<file path="src/rtl/serial_secded_receiver_if.sv">
// rtl/serial_secded_receiver_if.sv - serial line in / decoded message out bundle for serial_secded_receiver
//
// Signals:
//   serialIn      serial data, one bit sampled per clock
//   messageWord   last decoded (corrected) data word
//   isNew         one-cycle pulse: messageWord just updated
//   corrected     qualifies isNew: single-bit error was corrected
//   uncorrectable qualifies isNew: double-bit error detected
//   inFrame       high while the receiver is collecting codewords
// Modports: master = receiver side, slave = link driver / message consumer side.
interface serial_secded_receiver_if #(
    parameter int DATA_W = 8
);
    logic              serialIn;
    logic [DATA_W-1:0] messageWord;
    logic              isNew;
    logic              corrected;
    logic              uncorrectable;
    logic              inFrame;

    modport master (
        input  serialIn,
        output messageWord, isNew, corrected, uncorrectable, inFrame
    );

    modport slave (
        output serialIn,
        input  messageWord, isNew, corrected, uncorrectable, inFrame
    );
endinterface

</file>
<file path="src/rtl/serial_secded_receiver.sv">
// rtl/serial_secded_receiver.sv - sync-hunting serial receiver with Hamming SECDED decode and error statistics
//
// Ports:
//   clock      sole clock, all state updates on posedge
//   reset_L    asynchronous active-low reset
//   rx         serial_secded_receiver_if.master (serialIn in; messageWord/isNew/flags/inFrame out)
//   corrCount  saturating count of corrected words
//   dueCount   saturating count of uncorrectable words
module serial_secded_receiver #(
    parameter int                DATA_W          = 8,
    parameter int                SYNC_W          = 8,
    parameter logic [SYNC_W-1:0] SYNC_PATTERN    = 'h7E,
    parameter int                WORDS_PER_FRAME = 4,
    parameter bit                ABORT_ON_DUE    = 1'b0,
    parameter int                CNT_W           = 8
) (
    input  logic                       clock,
    input  logic                       reset_L,
    serial_secded_receiver_if.master   rx,
    output logic [CNT_W-1:0]           corrCount,
    output logic [CNT_W-1:0]           dueCount
);
    // Smallest P with 2^P >= DATA_W+P+1; scanning downwards keeps the smallest hit.
    function automatic int calcParityBits(input int dw);
        int p;
        p = 0;
        for (int k = 7; k >= 1; k--) begin
            if ((1 << k) >= dw + k + 1) p = k;
        end
        return p;
    endfunction

    // Codeword position of data bit j: non-power-of-two positions from 3 upwards.
    function automatic int dataPos(input int j);
        int pos;
        int n;
        pos = 0;
        n   = 0;
        for (int i = 3; i < 64; i++) begin
            if ((i & (i - 1)) != 0) begin
                if (n == j && pos == 0) pos = i;
                n++;
            end
        end
        return pos;
    endfunction

    localparam int P_W    = calcParityBits(DATA_W);
    localparam int CODE_W = DATA_W + P_W + 1;
    localparam int CB_W   = $clog2(CODE_W);
    localparam int WC_W   = (WORDS_PER_FRAME > 1) ? $clog2(WORDS_PER_FRAME) : 1;
    localparam int SH_W   = SYNC_W - 1;

    typedef enum logic {HUNT, RECV} state_t;

    state_t            state;
    logic [SH_W-1:0]   syncShift;
    logic [CODE_W-2:0] codeShift;
    logic [CB_W-1:0]   bitCnt;
    logic [WC_W-1:0]   wordCnt;

    // Decode of the word completed by the bit currently on serialIn.
    logic [CODE_W-1:0] codeWord;
    logic [CODE_W-1:0] fixedWord;
    logic [P_W-1:0]    syndrome;
    logic              parityOdd;
    logic              decCorr;
    logic              decDue;
    logic [DATA_W-1:0] decData;

    always_comb begin
        // codeShift holds positions CODE_W-1..1, serialIn is position 0.
        codeWord  = {codeShift, rx.serialIn};
        syndrome  = '0;
        for (int i = 1; i < CODE_W; i++) begin
            if (codeWord[i]) syndrome = syndrome ^ P_W'(i);
        end
        parityOdd = ^codeWord;
        fixedWord = codeWord;
        decCorr   = 1'b0;
        decDue    = 1'b0;
        if (parityOdd) begin
            if (syndrome == '0) begin
                // Only the overall parity bit is wrong; data is intact.
                decCorr = 1'b1;
            end else if (int'(syndrome) < CODE_W) begin
                for (int i = 1; i < CODE_W; i++) begin
                    if (syndrome == P_W'(i)) fixedWord[i] = ~codeWord[i];
                end
                decCorr = 1'b1;
            end else begin
                // Syndrome points past the codeword: cannot be a single error.
                decDue = 1'b1;
            end
        end else if (syndrome != '0) begin
            decDue = 1'b1;
        end
    end

    for (genvar j = 0; j < DATA_W; j++) begin : g_extract
        assign decData[j] = fixedWord[dataPos(j)];
    end

    always_ff @(posedge clock or negedge reset_L) begin
        if (!reset_L) begin
            state            <= HUNT;
            syncShift        <= '0;
            codeShift        <= '0;
            bitCnt           <= '0;
            wordCnt          <= '0;
            rx.messageWord   <= '0;
            rx.isNew         <= 1'b0;
            rx.corrected     <= 1'b0;
            rx.uncorrectable <= 1'b0;
            rx.inFrame       <= 1'b0;
            corrCount        <= '0;
            dueCount         <= '0;
        end else begin
            rx.isNew <= 1'b0;
            case (state)
                HUNT: begin
                    if ({syncShift, rx.serialIn} == SYNC_PATTERN) begin
                        state      <= RECV;
                        rx.inFrame <= 1'b1;
                        // Cleared now so the next hunt starts from a blank history.
                        syncShift  <= '0;
                        bitCnt     <= '0;
                        wordCnt    <= '0;
                    end else begin
                        syncShift <= SH_W'({syncShift, rx.serialIn});
                    end
                end
                RECV: begin
                    codeShift <= (CODE_W-1)'({codeShift, rx.serialIn});
                    if (bitCnt == CB_W'(CODE_W - 1)) begin
                        rx.messageWord   <= decData;
                        rx.corrected     <= decCorr;
                        rx.uncorrectable <= decDue;
                        rx.isNew         <= 1'b1;
                        if (decCorr && corrCount != {CNT_W{1'b1}}) corrCount <= corrCount + 1'b1;
                        if (decDue && dueCount != {CNT_W{1'b1}}) dueCount <= dueCount + 1'b1;
                        bitCnt <= '0;
                        if (wordCnt == WC_W'(WORDS_PER_FRAME - 1) || (ABORT_ON_DUE && decDue)) begin
                            state      <= HUNT;
                            rx.inFrame <= 1'b0;
                            wordCnt    <= '0;
                        end else begin
                            wordCnt <= wordCnt + 1'b1;
                        end
                    end else begin
                        bitCnt <= bitCnt + 1'b1;
                    end
                end
                default: state <= HUNT;
            endcase
        end
    end
endmodule

</file>
<file path="src/flat_wrapper.sv">
// flat-port wrapper written by rule: the top's interface ports become plain ports
module serial_secded_receiver_flat 
#(
    parameter int                DATA_W          = 8,
    parameter int                SYNC_W          = 8,
    parameter logic [SYNC_W-1:0] SYNC_PATTERN    = 'h7E,
    parameter int                WORDS_PER_FRAME = 4,
    parameter bit                ABORT_ON_DUE    = 1'b0,
    parameter int                CNT_W           = 8
)
  (clock, reset_L, corrCount, dueCount, rx_serialIn, rx_messageWord, rx_isNew, rx_corrected, rx_uncorrectable, rx_inFrame);
  serial_secded_receiver_if #(.DATA_W(DATA_W)) rx_i ();
  input  logic clock;
  input  logic reset_L;
  output logic [CNT_W-1:0] corrCount;
  output logic [CNT_W-1:0] dueCount;
  input wire logic [$bits(rx_i.serialIn)-1:0] rx_serialIn;
  output wire logic [$bits(rx_i.messageWord)-1:0] rx_messageWord;
  output wire logic [$bits(rx_i.isNew)-1:0] rx_isNew;
  output wire logic [$bits(rx_i.corrected)-1:0] rx_corrected;
  output wire logic [$bits(rx_i.uncorrectable)-1:0] rx_uncorrectable;
  output wire logic [$bits(rx_i.inFrame)-1:0] rx_inFrame;
  assign rx_i.serialIn = rx_serialIn;
  assign rx_messageWord = rx_i.messageWord;
  assign rx_isNew = rx_i.isNew;
  assign rx_corrected = rx_i.corrected;
  assign rx_uncorrectable = rx_i.uncorrectable;
  assign rx_inFrame = rx_i.inFrame;
  serial_secded_receiver #(.DATA_W(DATA_W), .SYNC_W(SYNC_W), .SYNC_PATTERN(SYNC_PATTERN), .WORDS_PER_FRAME(WORDS_PER_FRAME), .ABORT_ON_DUE(ABORT_ON_DUE), .CNT_W(CNT_W)) u_core (.clock(clock), .reset_L(reset_L), .rx(rx_i), .corrCount(corrCount), .dueCount(dueCount));
endmodule
</file>
<file path="config.mk">
export PLATFORM = asap7
export DESIGN_NAME = serial_secded_receiver_flat
export DESIGN_NICKNAME = d
export VERILOG_FILES = /design/src/rtl/serial_secded_receiver_if.sv /design/src/rtl/serial_secded_receiver.sv /design/src/flat_wrapper.sv
export SDC_FILE = /design/constraint.sdc
export NUM_CORES = 1
export LEC_CHECK = 0
export ABC_AREA = 1
export ABC_CLOCK_PERIOD_IN_PS = 480
export BUFFER_PORTS_ARGS = -buffer_cell BUFx4_ASAP7_75t_R
export CORE_MARGIN = 1
export CORE_UTILIZATION = 35
export CORNER = TC
export CTS_CLUSTER_DIAMETER = 40
export DETAILED_ROUTE_END_ITERATION = 16
export PLACE_DENSITY = 0.52
export SLEW_MARGIN = 20
export SYNTH_ARGS = -nofsm -noshare
export SYNTH_HDL_FRONTEND = slang
export SYNTH_SLANG_ARGS = --single-unit
</file>
<file path="constraint.sdc">
# times in ps, capacitances in fF
create_clock -name clock -period 480 [get_ports clock]
set_input_delay 96 -clock clock [delete_from_list [all_inputs] [get_ports clock]]
set_output_delay 96 -clock clock [all_outputs]
set_load 2 [all_outputs]
</file>
<file path="asap7_excerpts/config.mk">
# From asap7/config.mk (excerpt)
# The design's config.mk overrides what is set with ?=.
export DONT_USE_CELLS          = *x1p*_ASAP7* *xp*_ASAP7*
export DONT_USE_CELLS          += SDF* ICG*
export IO_PLACER_H             ?= M4
export IO_PLACER_V             ?= M5
export PLACE_DENSITY ?= 0.60
export MIN_ROUTING_LAYER       ?= M2
export MIN_CLK_ROUTING_LAYER   ?= M4
export MAX_ROUTING_LAYER       ?= M7
</file>
<file path="asap7_excerpts/tech.lef">
# From asap7/lef/asap7_tech_1x_201209.lef (excerpt)
LAYER M1
  TYPE ROUTING ;
  DIRECTION VERTICAL ;
  PITCH 0.036 ;
  WIDTH 0.018 ;
END M1
LAYER M2
  TYPE ROUTING ;
  DIRECTION HORIZONTAL ;
  WIDTH 0.018 ;
  PITCH 0.045 0.036 ;
END M2
LAYER M3
  TYPE ROUTING ;
  DIRECTION VERTICAL ;
  PITCH 0.036 ;
  WIDTH 0.018 ;
END M3
LAYER M4
  TYPE ROUTING ;
  DIRECTION HORIZONTAL ;
  PITCH 0.048 ;
  WIDTH 0.024 ;
END M4
LAYER M5
  TYPE ROUTING ;
  DIRECTION VERTICAL ;
  PITCH 0.048 ;
  WIDTH 0.024 ;
END M5
LAYER M6
  TYPE ROUTING ;
  DIRECTION HORIZONTAL ;
  PITCH 0.064 ;
  WIDTH 0.032 ;
END M6
LAYER M7
  TYPE ROUTING ;
  DIRECTION VERTICAL ;
  PITCH 0.064 ;
  WIDTH 0.032 ;
  TYPE ROUTING ;
  DIRECTION VERTICAL ;
END M7
# From asap7/lef/asap7sc7p5t_28_R_1x_220121a.lef (excerpt)
SITE asap7sc7p5t
  CLASS CORE ;
  SIZE 0.054 BY 0.270 ;
END asap7sc7p5t
</file>
<file path="asap7_excerpts/setRC.tcl">
# From asap7/setRC.tcl (excerpt)
# Resistance in kohm and capacitance in fF, per um of wire. Final timing uses extracted values instead.
set_layer_rc -layer M2 -resistance 4.62311E-02 -capacitance 1.84542E-01
set_layer_rc -layer M3 -resistance 3.63251E-02 -capacitance 1.53955E-01
set_layer_rc -layer M4 -resistance 2.03083E-02 -capacitance 1.89434E-01
set_layer_rc -layer M5 -resistance 1.93005E-02 -capacitance 1.71593E-01
set_layer_rc -layer M6 -resistance 1.18619E-02 -capacitance 1.76146E-01
set_layer_rc -layer M7 -resistance 1.25311E-02 -capacitance 1.47030E-01
set_wire_rc -signal -resistance 3.23151E-02 -capacitance 1.73323E-01
set_wire_rc -clock -resistance 5.13971E-02 -capacitance 1.44549E-01
</file>
<file path="asap7_excerpts/cells.lib">
/* Parts of the Liberty data used for synthesis and timing (excerpt, values as in the source).
   Cells: for some kinds of gate, the type with the most total area after synthesis of the first
   run. It also covers part of the worst setup path after layout of the first run. Delay tables are
   given for some arcs of that path, cut to the rows and columns near its slews and loads. Of an
   arc's conditions, only those that set its delay on the path are kept. The other tables are
   samples, cut to their first index points. Units and nominal conditions, the same in each file,
   are given once. Everything else is left out. */
/* asap7/lib/NLDM/asap7sc7p5t_OA_RVT_TT_nldm_211120.lib.gz */
library (asap7sc7p5t_OA_RVT_TT_nldm_211120) {
  delay_model : table_lookup;
  capacitive_load_unit (1,ff);
  leakage_power_unit : "1pW";
  time_unit : "1ps";
  voltage_unit : "1V";
  nom_temperature : 25;
  nom_voltage : 0.7;
  operating_conditions (PVT_0P7V_25C) {
    process : 1;
    temperature : 25;
    voltage : 0.7;
  }
  lu_table_template (delay_template_7x7_x1) {
    variable_1 : input_net_transition;
    variable_2 : total_output_net_capacitance;
  }
  cell (OAI21x1_ASAP7_75t_R) {
    area : 0.11664;
    pin (Y) {
      direction : output;
      function : "(!A1 * !A2) + (!B)";
      max_capacitance : 46.08;
      timing () {
        related_pin : "B";
        timing_sense : negative_unate;
        timing_type : combinational;
        when : "(!A1 * A2)";
        cell_rise (delay_template_7x7_x1) {
          index_1 ("10, 20, 40, 80");
          index_2 ("0.72, 1.44, 2.88");
          values ( \
            "7.60253, 9.22537, 12.1412", \
            "10.0604, 12.2765, 15.8883", \
            "13.3827, 16.5399, 21.5145", \
            "17.9001, 22.2885, 29.1687" \
          );
        }
      }
    }
    pin (A1) {
      direction : input;
      capacitance : 1.1124;
    }
    pin (A2) {
      direction : input;
      capacitance : 0.952497;
    }
    pin (B) {
      direction : input;
      capacitance : 1.25069;
    }
  }
}
/* asap7/lib/NLDM/asap7sc7p5t_SEQ_RVT_TT_nldm_220123.lib */
library (asap7sc7p5t_SEQ_RVT_TT_nldm_220123) {
  lu_table_template (delay_template_7x7) {
    variable_1 : input_net_transition;
    variable_2 : total_output_net_capacitance;
  }
  power_lut_template (passive_power_template_7x1) {
    variable_1 : input_transition_time;
  }
  cell (DFFASRHQNx1_ASAP7_75t_R) {
    area : 0.37908;
    leakage_power () {
      value : 288.555;
    }
    pin (QN) {
      direction : output;
      function : "IQN";
      max_capacitance : 46.08;
      timing () {
        related_pin : "CLK";
        timing_sense : non_unate;
        timing_type : rising_edge;
        cell_fall (delay_template_7x7) {
          index_1 ("20, 40, 80");
          index_2 ("2.88, 5.76");
          values ( \
            "72.3062, 85.7377", \
            "77.9739, 91.4094", \
            "86.1947, 99.6339" \
          );
        }
      }
    }
    pin (CLK) {
      direction : input;
      capacitance : 0.462899;
      internal_power () {
        when : "(!D * !RESETN * !SETN * !QN)";
        rise_power (passive_power_template_7x1) {
          index_1 ("5, 10");
          values ( \
            "0.267014, 0.264108" \
          );
        }
      }
    }
    pin (D) {
      direction : input;
      capacitance : 0.561679;
    }
    pin (RESETN) {
      direction : input;
      capacitance : 0.73979;
    }
    pin (SETN) {
      direction : input;
      capacitance : 1.07945;
    }
    ff (IQN,IQNN) {
      clear : "!SETN";
      clocked_on : "CLK";
      next_state : "!D";
      preset : "!RESETN";
    }
  }
}
/* asap7/lib/NLDM/asap7sc7p5t_SIMPLE_RVT_TT_nldm_211120.lib.gz */
library (asap7sc7p5t_SIMPLE_RVT_TT_nldm_211120) {
  lu_table_template (delay_template_7x7_x1) {
    variable_1 : input_net_transition;
    variable_2 : total_output_net_capacitance;
  }
  power_lut_template (power_template_7x7_x1) {
    variable_1 : input_transition_time;
    variable_2 : total_output_net_capacitance;
  }
  cell (NAND2x1_ASAP7_75t_R) {
    area : 0.08748;
    leakage_power () {
      value : 91.2355;
    }
    pin (Y) {
      direction : output;
      function : "(!A) + (!B)";
      max_capacitance : 46.08;
      timing () {
        related_pin : "B";
        timing_sense : negative_unate;
        timing_type : combinational;
        cell_fall (delay_template_7x7_x1) {
          index_1 ("80, 160");
          index_2 ("0.72, 1.44, 2.88");
          values ( \
            "15.9811, 21.3879, 30.0204", \
            "19.2702, 26.6206, 38.4652" \
          );
        }
      }
    }
    pin (A) {
      direction : input;
      capacitance : 0.990183;
    }
    pin (B) {
      direction : input;
      capacitance : 0.990331;
    }
  }
  cell (NAND2x2_ASAP7_75t_R) {
    area : 0.1458;
    pin (Y) {
      direction : output;
      function : "(!A) + (!B)";
      max_capacitance : 92.16;
      timing () {
        related_pin : "B";
        timing_sense : negative_unate;
        timing_type : combinational;
        cell_fall (delay_template_7x7_x1) {
          index_1 ("20, 40");
          index_2 ("2.88, 5.76");
          values ( \
            "13.2746, 17.8812", \
            "17.0663, 23.338" \
          );
        }
      }
    }
    pin (A) {
      direction : input;
      capacitance : 1.92205;
    }
    pin (B) {
      direction : input;
      capacitance : 2.03952;
    }
  }
  cell (XOR2x1_ASAP7_75t_R) {
    area : 0.17496;
    pin (Y) {
      direction : output;
      function : "(A * !B) + (!A * B)";
      max_capacitance : 46.08;
      timing () {
        related_pin : "B";
        timing_sense : positive_unate;
        timing_type : combinational;
        when : "!A";
        cell_fall (delay_template_7x7_x1) {
          index_1 ("40, 80");
          index_2 ("1.44, 2.88");
          values ( \
            "34.7046, 37.9781", \
            "43.5247, 47.0368" \
          );
        }
      }
    }
    pin (A) {
      direction : input;
      capacitance : 1.519;
    }
    pin (B) {
      direction : input;
      capacitance : 1.52258;
    }
  }
  cell (XOR2x2_ASAP7_75t_R) {
    area : 0.16038;
    leakage_power () {
      value : 239.295;
    }
    pin (Y) {
      direction : output;
      function : "(A * !B) + (!A * B)";
      max_capacitance : 92.16;
      internal_power () {
        related_pin : "B";
        when : "!A";
        rise_power (power_template_7x7_x1) {
          index_1 ("5, 10, 20");
          index_2 ("1.44, 2.88, 5.76");
          values ( \
            "0.198059, 0.204253, 0.212171", \
            "0.195256, 0.201792, 0.20982", \
            "0.192468, 0.198288, 0.20295" \
          );
        }
      }
    }
    pin (A) {
      direction : input;
      capacitance : 0.920837;
    }
    pin (B) {
      direction : input;
      capacitance : 0.972031;
    }
  }
}
</file>
# ---- Word-level counts from Yosys, hierarchy flattened
# Cells that the tools add are included.
# Widths: inputs -> output; s select.
dict set report op_classes {
  div 0
  n_mux 52
  magnitude_cmp 1
  shift 0
  addsub 4
  n_reduce_logical 10
  n_mul 0
  eq_ne 20
  n_bitwise 24
}
# operator count
set ops {}
lappend ops {{$mux 12} 3}
lappend ops {{$mux 1} 28}
lappend ops {{$mux 4} 7}
lappend ops {{$eq 4x4->1 const B} 6}
lappend ops {{$add 8x1->8 const B} 2}
lappend ops {{$eq 4x3->1 const B} 4}
lappend ops {{$ne 8x8->1 const B} 2}
lappend ops {{$not 1->1} 13}
lappend ops {{$reduce_xor 13->1} 1}
lappend ops {{$mux 3} 4}
lappend ops {{$not 2->2} 6}
lappend ops {{$mux 2} 5}
lappend ops {{$reduce_and 3->1} 3}
lappend ops {{$eq 4x2->1 const B} 2}
lappend ops {{$eq 8x7->1 const B} 1}
lappend ops {{$pmux 4 s2} 1}
lappend ops {{$mux 7} 1}
lappend ops {{$not 3->3} 2}
lappend ops {{$add 4x1->4 const B} 1}
lappend ops {{$eq 4x1->1 const B} 1}
lappend ops {{$logic_not 4->1} 1}
lappend ops {{$lt 4x4->1 const B} 1}
lappend ops {{$ne 2x2->1 const B} 2}
lappend ops {{$pmux 1 s2} 2}
lappend ops {{other kinds (8)} 12}
dict set report totals {
  mem_bits_ro 0
  input_bits 3
  word_cells 123
  latch_bits 0
  regBits 54
  ramBits 0
  output_inout_bits 28
  memories 0
}

# ---- Longest topological paths before layout
# Gate-level depths: netlist of the first run.
dict set report depth {
  word_depth 26
  depth_mapped 11
  depth_no_buf 10
}

# ---- Worst setup path after synthesis of the first run
# OpenSTA, ideal clock, no wires.
dict set report synth_timing {
  path_kind {register to register}
  start {reg u_core.codeShift[6]}
  end {reg u_core.corrCount[6]}
  path_stages_with_launch 10
  arrival_time_ps 325.8
  t_required_ps 456.1
  setup_ps 23.9
  path_buffers 1
  slack_ps 130.3
  cell_sequence {DFFASRHQNx1 -> XOR2x1 -> XOR2x2 -> XNOR2x2 -> NAND2x1 -> NAND2x2 -> NAND3x1 -> BUFx6f -> NAND2x1 -> OAI21x1}
}
dict set report synth_via {
  elab_chain_cells 14
  elab_cells_between_ends 18
  classes_between {order compare (1); mux (9); bitwise (4); reduce/logical (4)}
}
# item line
set synth_lines {}
lappend synth_lines {{from (decl)} serial_secded_receiver.sv:58} ;# logic [CODE_W-2:0] codeShift;
lappend synth_lines {{from (signal assigned)} serial_secded_receiver.sv:134} ;# codeShift <= (CODE_W-1)'({codeShift, rx.serialIn});
lappend synth_lines {{$mux 3} serial_secded_receiver.sv:76} ;# if (codeWord[i]) syndrome = syndrome ^ P_W'(i);
lappend synth_lines {{$mux 4} serial_secded_receiver.sv:76}
lappend synth_lines {{$not 2->2 (no source line) / $mux 4 (equally long branches)} n/a}
lappend synth_lines {{$mux 4 / $not 2->2 (equally long branches)} n/a}
lappend synth_lines {{$mux 4} serial_secded_receiver.sv:76}
lappend synth_lines {{$not 3->3 (no source line)} n/a}
lappend synth_lines {{$mux 4 (2 in a row)} serial_secded_receiver.sv:76}
lappend synth_lines {{$lt 4x4->1} serial_secded_receiver.sv:86} ;# end else if (int'(syndrome) < CODE_W) begin
lappend synth_lines {{$mux 1} serial_secded_receiver.sv:86}
lappend synth_lines {{$mux 1} serial_secded_receiver.sv:83} ;# if (syndrome == '0) begin
lappend synth_lines {{$mux 1 (*)} serial_secded_receiver.sv:82} ;# if (parityOdd) begin
lappend synth_lines {{$logic_and 1x1->1 (*)} serial_secded_receiver.sv:140} ;# if (decCorr && corrCount != {CNT_W{1'b1}}) corrCount <= corrCount + 1'b1;
lappend synth_lines {{$reduce_and 3->1 (no source line) (*)} n/a}
lappend synth_lines {{to (signal assigned)} serial_secded_receiver.sv:140}
lappend synth_lines {{to (decl)} serial_secded_receiver.sv:20} ;# output logic [CNT_W-1:0] corrCount,
# Mark *: on every way between the ends. The rest lies on a longest branch, timed or not.
# A chain may end at the register's enable or synchronous reset.

# ---- Worst setup path after layout of the first run
dict set report layout_timing {
  start {reg u_core.codeShift[6]}
  end {reg u_core.corrCount[4]}
}
# The elaborated chain is that of the path after synthesis.

# ---- The excerpt's cells in the synthesized netlist of the first run
# cell count area_um2
set synth_cell_usage {}
lappend synth_cell_usage {DFFASRHQNx1 54 20.470}
lappend synth_cell_usage {XOR2x2 34 5.453}
lappend synth_cell_usage {NAND2x1 46 4.024}
lappend synth_cell_usage {OAI21x1 20 2.333}
lappend synth_cell_usage {XOR2x1 5 0.875}
lappend synth_cell_usage {NAND2x2 2 0.292}
lappend synth_cell_usage {{other types (20)} 173 14.478}
lappend synth_cell_usage {{all cells} 334 47.924}

# ---- Worst setup path after layout of the first run, arc by arc
# Extracted parasitics: loads include the wires, and delays are computed at the effective capacitance, not at the whole load.
dict set report layout_launch {
  path_kind {register to register}
  launch_clock_arrival_ps 59.4
}
# cell arc edges wire_delay_in_ps in_slew_ps load_cap_fF arc_delay_ps
set layout_path_arcs {}
lappend layout_path_arcs {DFFASRHQNx1 CLK->QN rise->fall 0.0 28.5 5.41 86.2}
lappend layout_path_arcs {XOR2x1 B->Y fall->fall 0.6 56.3 2.20 40.0}
lappend layout_path_arcs {XOR2x2 A->Y fall->rise 0.2 30.4 5.89 49.8}
lappend layout_path_arcs {XNOR2x2 A->Y rise->fall 0.8 32.7 1.63 41.9}
lappend layout_path_arcs {NAND2x1 B->Y fall->rise 0.1 12.7 3.15 21.0}
lappend layout_path_arcs {NAND2x2 B->Y rise->fall 0.2 37.6 3.84 18.5}
lappend layout_path_arcs {NAND3x1 C->Y fall->rise 0.3 22.4 14.33 74.5}
lappend layout_path_arcs {NAND2x1 B->Y rise->fall 1.6 143.9 1.33 24.4}
lappend layout_path_arcs {OAI21x1 B->Y fall->rise 0.1 33.7 0.70 12.3}
dict set report layout_capture {
  arrival_time_ps 432.1
  t_required_ps 520.4
  slack_ps 88.3
}

==> results_dict.tcl, run 1 <==
set metrics [dict create \
    synth_top_area_share_pct 42.7 \
    drc 0 \
    synth.ff_latch_count 54 \
    post-dp-hpwl_um 561 \
    ys_async_sr_fraction_pct 100 \
    drv_cap 0 \
    synth_seq_area_share_pct 42.7 \
    die-area_um2 188 \
    gr-total-overflow 0 \
    crit_fanout 13 \
    synthSimpleGateAreaFrac_pct 20.8 \
    grt_pass1_vias 2656 \
    initial_core_util_pct 35.4 \
    mappedNetlistArea_um2 47.9 \
    postCtsSetupRepairBufs 0 \
    status "finished clean" \
    fin_area_um2 56.0 \
    hold_path.class "input port to asynchronous set/reset pin" \
    worstPathRequired_ps 520 \
    htreeDepth 2 \
    path_clk_slew_ps 29 \
    crit_path_end_kind "flop" \
    die_y_um 13.7 \
    grt_pass1_wl_um 1280 \
    syn_avg_cell_area_um2 0.143 \
    place_congestion 0.507 \
    syn-instance-count 334 \
    drive_above_1_share_pct 23.0 \
    place_area_um2 55.2 \
    post_drt_wl_per_cell_um 1.51 \
    clk_latency_ps 60 \
    grt_usage_pct 5.26 \
    slew_headroom_pct 55.0 \
    drt-total-wl_um 762 \
    cts_root_buf "BUFx4" \
    drt_iter0_markers 35 \
    synth_comb_area_leader "simple AND/OR/NAND/NOR gates" \
    io_buffers 30 \
    hold_buffers 0 \
    die_w_um 13.7 \
    worstPathArrival_ps 432 \
    core_area_um2 135 \
    place_ws_ps 73.5 \
    numCtsBuffers 5 \
    synth_adder_area_share_pct 0 \
    cts.path.max_buffers 2 \
    synth_warnings 1 \
    grt_start_max_net_pins 55 \
    ant_nets 0 \
    whs_ps 50.9 \
    start_kind "flop" \
    fin_crit_ps 392 \
    total_power_mw 0.709 \
    rsz0062_at_grt "false" \
    synth_ff_type "DFFASRHQNx1" \
    first_pass_iters 3 \
    yosys.area.top_type "DFFASRHQNx1" \
    avgViaCountPerCell 5.64 \
    cts_resized 0 \
    worstMarginPinSlew_ps 144 \
    fmax_mhz 2550 \
    num_rows 43 \
    fin_skew_ps 4.16 \
    finalSetupViolations 0 \
    setup_tns_ps 0 \
    layout.nets 420 \
    synth_xor_area_share_pct 14.9 \
    drv_slew 0 \
    synth-compound-area-share_pct 14.8 \
    clock_sinks 54 \
    netlist_top_cells_area "DFFASRHQNx1 43%, XOR2x2 11%, NAND2x1 8.4%, NOR2x1 8.0%, OAI21x1 4.9%" \
    finalHoldViolations 0 \
    vias 2838 \
    p_leak_nw 42.5 \
    irDropWorstVdd_mv 3.86 \
    area_growth_pct 16.8 \
    crit_type "flop to flop" \
    rr_startpoint "u_core.codeShift[6]$_DFFE_PN0P_" \
    crit_start "u_core.codeShift[6]$_DFFE_PN0P_" \
    synthDistinctLibCells 26 \
    cts_tree "done" \
    layout_setup_ws_ps 88.3 \
    n_antenna_cell 0 \
    period_share_pct 81.6 \
    ios 31 \
    powerDensity_nw_per_um2 12700 \
]
## worst paths after layout
path                                                   end  slack [ps]  depth (start not counted)
setup / recovery           u_core.corrCount[4]$_DFFE_PN0P_          88                          8
hold / removal              u_core.dueCount[0]$_DFFE_PN0P_          51                          1
setup reg to reg           u_core.corrCount[4]$_DFFE_PN0P_          88                          8
hold reg to reg             u_core.dueCount[7]$_DFFE_PN0P_          55                          1
max in group asynchronous  u_core.codeShift[2]$_DFFE_PN0P_         386                          1
min in group clock          u_core.dueCount[7]$_DFFE_PN0P_          55                          1
## state kept, by name, summed over array words and instances (netlist names)
register	cells
u_core.rx.isNew	1
u_core.syncShift	7
u_core.rx.inFrame	1
u_core.dueCount	8
u_core.codeShift	12
u_core.rx.corrected	1
u_core.corrCount	8
u_core.rx.messageWord	8
u_core.bitCnt	4
u_core.state	1
u_core.rx.uncorrectable	1
u_core.wordCnt	2
## cells in the final DEF, fill, tap and decap left out, types with 8 or more instances in the layout
cell and instances:
AND2x2 8, OAI21x1 20, NAND2x1 46, AOI21x1 12, NOR2x1 44, XOR2x2 34, DFFASRHQNx1 54, INVx1 47
TIEHIx1 54, BUFx4 35, AO21x1 18
## through the flow
step                      std cells  utilization (%)
after CTS                       503             41.3
after global placement          496             40.8
after detailed placement        496             40.8
after floorplan                 387                -
after global routing            503             41.3
final                           503             41.3
## layout make-up
type,instances,area [um2]
Multi-Input combinational cell,217,24.2
Tap cell,86,2.51
Timing Repair Buffer,33,3.32
Sequential cell,54,20.5
Clock buffer,6,0.685
Clock inverter,1,0.0729
Inverter,52,2.35
Tie cell,54,2.36
Fill cell,721,79.4
## cells by family (layout without fill, tap and decap cells)
logic type	after synthesis	in the layout
simple gates	110	110
compound gates	63	63
buf+inv	62	92
flops	54	54
xor+xnor	44	44
other cells	1	54
## power by group
part	internal (mW)	leakage [nW]	switching, mW
Combinational	0.190	32.8	0.248
Sequential	0.165	8.83	0.0371
Clock	0.0269	0.912	0.0415
## cells in the mapped netlist, drive strengths merged, types with 3 or more instances
cell and n:
XOR2 39, AO22 7, OAI21 20, NOR2 46, AO21 18, INV 52
AND3 3, AND2 8, XNOR2 5, BUF 10, AOI21 12, DFFASRHQN 54
NAND2 48, OAI22 5
## metal layers
layer	global-route usage [%]	vias to the layer above	routed length (um)
M4	1.77	16	41
M3	10.1	86	358
M2	12.5	1607	348
M1	-	1129	-
M7	0	-	0
M6	0	0	0
M5	1.48	0	13
## worst max-delay path, stage by stage, from the launching register on
cell         delay (ps)
DFFASRHQNx1          86
XOR2x1               40
XOR2x2               50
XNOR2x2              42
NAND2x1              21
NAND2x2              19
NAND3x1              74
NAND2x1              24
OAI21x1              12
(Power assumes the default switching activity.)
==> run 2: changes to the inputs <==
Settings changed: ABC_CLOCK_PERIOD_IN_PS 480 to 370.
Clock period 480 ps to 370 ps, I/O delays scaled along.
==> results_dict.tcl, run 2 (same netlist as run 1, synthesis figures left out) <==
set metrics [dict create \
    largest_reg_flops 12 \
    crit_fanout 13 \
    grt_use_m3_pct 10.4 \
    avgViaCountPerCell 5.61 \
    clock_sinks 54 \
    place_area_um2 55.7 \
    layout.nets 426 \
    irDropWorstVdd_mv 4.05 \
    grt_pass1_wl_um 1290 \
    cts_root_buf "BUFx4" \
    setup_tns_ps 0 \
    io_buffers 30 \
    top_usage_layer "M2" \
    crit_type "flop to flop" \
    cts_tree "done" \
    hold_path.class "input port to asynchronous set/reset pin" \
    clk_latency_ps 61 \
    fin_cells 510 \
    htreeDepth 2 \
    period_share_pct 94.5 \
    drt-total-wl_um 773 \
    fin_skew_ps 4.07 \
    worstPathArrival_ps 392 \
    num_rows 43 \
    fin_area_um2 56.8 \
    drt_iter0_markers 50 \
    drive_above_1_share_pct 24.3 \
    fill_cells 711 \
    drc 0 \
    grt_pass1_vias 2726 \
    drv_cap 0 \
    drv_slew 0 \
    grt_start_max_net_pins 55 \
    post-place-cells 501 \
    rsz0062_at_grt "false" \
    finalHoldViolations 0 \
    p_leak_nw 44.4 \
    post-dp-hpwl_um 567 \
    gr-total-overflow 0 \
    die_y_um 13.7 \
    status "finished clean" \
    die-area_um2 188 \
    use_m4_pct 2.08 \
    ant_nets 0 \
    largest_register "u_core.codeShift" \
    post_drt_wl_per_cell_um 1.52 \
    m2_usage_pct 12.5 \
    start_kind "flop" \
    fmax_mhz 2860 \
    worstMarginPinSlew_ps 135 \
    worstPathRequired_ps 413 \
    crit_path_end_kind "flop" \
    numCtsBuffers 5 \
    hold_buffers 0 \
    n_antenna_cell 0 \
    ios 31 \
    final_cell_mix "54 x DFFASRHQNx1, 54 x TIEHIx1, 47 x INVx1" \
    path_clk_slew_ps 30 \
    initial_core_util_pct 35.4 \
    fin_crit_ps 350 \
    slew_headroom_pct 57.8 \
    first_pass_iters 3 \
    total_power_mw 0.941 \
    core_area_um2 135 \
    powerDensity_nw_per_um2 16600 \
    area_growth_pct 18.6 \
    place_congestion 0.510 \
    cts.path.max_buffers 2 \
    finalSetupViolations 0 \
    die_w_um 13.7 \
    grt_usage_pct 5.39 \
    vias 2863 \
]
-- run 2: repair_timing --
item	4_1_cts	5_1_grt
hold endpoints to repair	0	0
resized for setup	0	0
setup buffers	0	1
setup endpoints to repair	0	2
-- run 2: critical path, cell delays in order, from the launching register on --
cell and delay, ps:
DFFASRHQNx1 92, XOR2x1 39, XOR2x2 40, XNOR2x2 41, NAND2x1 20, NAND2x1 20, NAND3x1 22, BUFx6f 29
NAND2x1 14, OAI21x1 9
-- run 2: layout make-up --
cell class | count | area, um2 | share of cell area, %
clock inverter | 1 | 0.0875 | 0.154
timing repair buffer | 39 | 3.97 | 6.98
tie | 54 | 2.36 | 4.16
clock buffer | 7 | 0.889 | 1.56
multi-input combinational | 217 | 24.2 | 42.6
tap | 86 | 2.51 | 4.41
sequential | 54 | 20.5 | 36.0
inverter | 52 | 2.35 | 4.13
-- run 2: power breakdown --
group / switching [mW] / total [mW] / internal (mW)
clock network: 0.0563 / 0.103 / 0.0463
registers: 0.0422 / 0.256 / 0.214
logic: 0.330 / 0.582 / 0.251
-- run 2: routing by layer --
layer	vias to the layer above	wire, um
M1	1142	-
M2	1622	344
M3	84	375
M4	15	42
M5	0	12
M6	0	0
M7	-	0
-- run 2: stage by stage --
| step | worst slack, ps | utilization (%) | hold WS (ps) |
|---|---|---|---|
| 2_1_floorplan | 20.3 | - | 52.8 |
| 3_3_place_gp | 11.0 | 41.1 | 55.6 |
| 3_5_place_dp | 8.18 | 41.1 | 55.7 |
| 4_1_cts | 12.6 | 41.9 | 34.5 |
| 5_1_grt | 6.23 | 42.0 | 30.4 |
| 6_report | 20.3 | 42.0 | 31.9 |
-- run 2: final timing paths --
kind                                            startpoint                              endpoint  slack, ps  depth (start not counted)
min                                                reset_L        u_core.dueCount[2]$_DFFE_PN0P_         32                          1
max in group asynchronous                          reset_L  u_core.rx.messageWord[5]$_DFFE_PN0P_        301                          1
min reg2reg                 u_core.dueCount[7]$_DFFE_PN0P_        u_core.dueCount[7]$_DFFE_PN0P_         54                          1
max reg2reg                u_core.codeShift[8]$_DFFE_PN0P_       u_core.corrCount[5]$_DFFE_PN0P_         20                          9
min in group clock                             rx_serialIn       u_core.codeShift[0]$_DFFE_PN0P_         41                          2
max                        u_core.codeShift[8]$_DFFE_PN0P_       u_core.corrCount[5]$_DFFE_PN0P_         20                          9
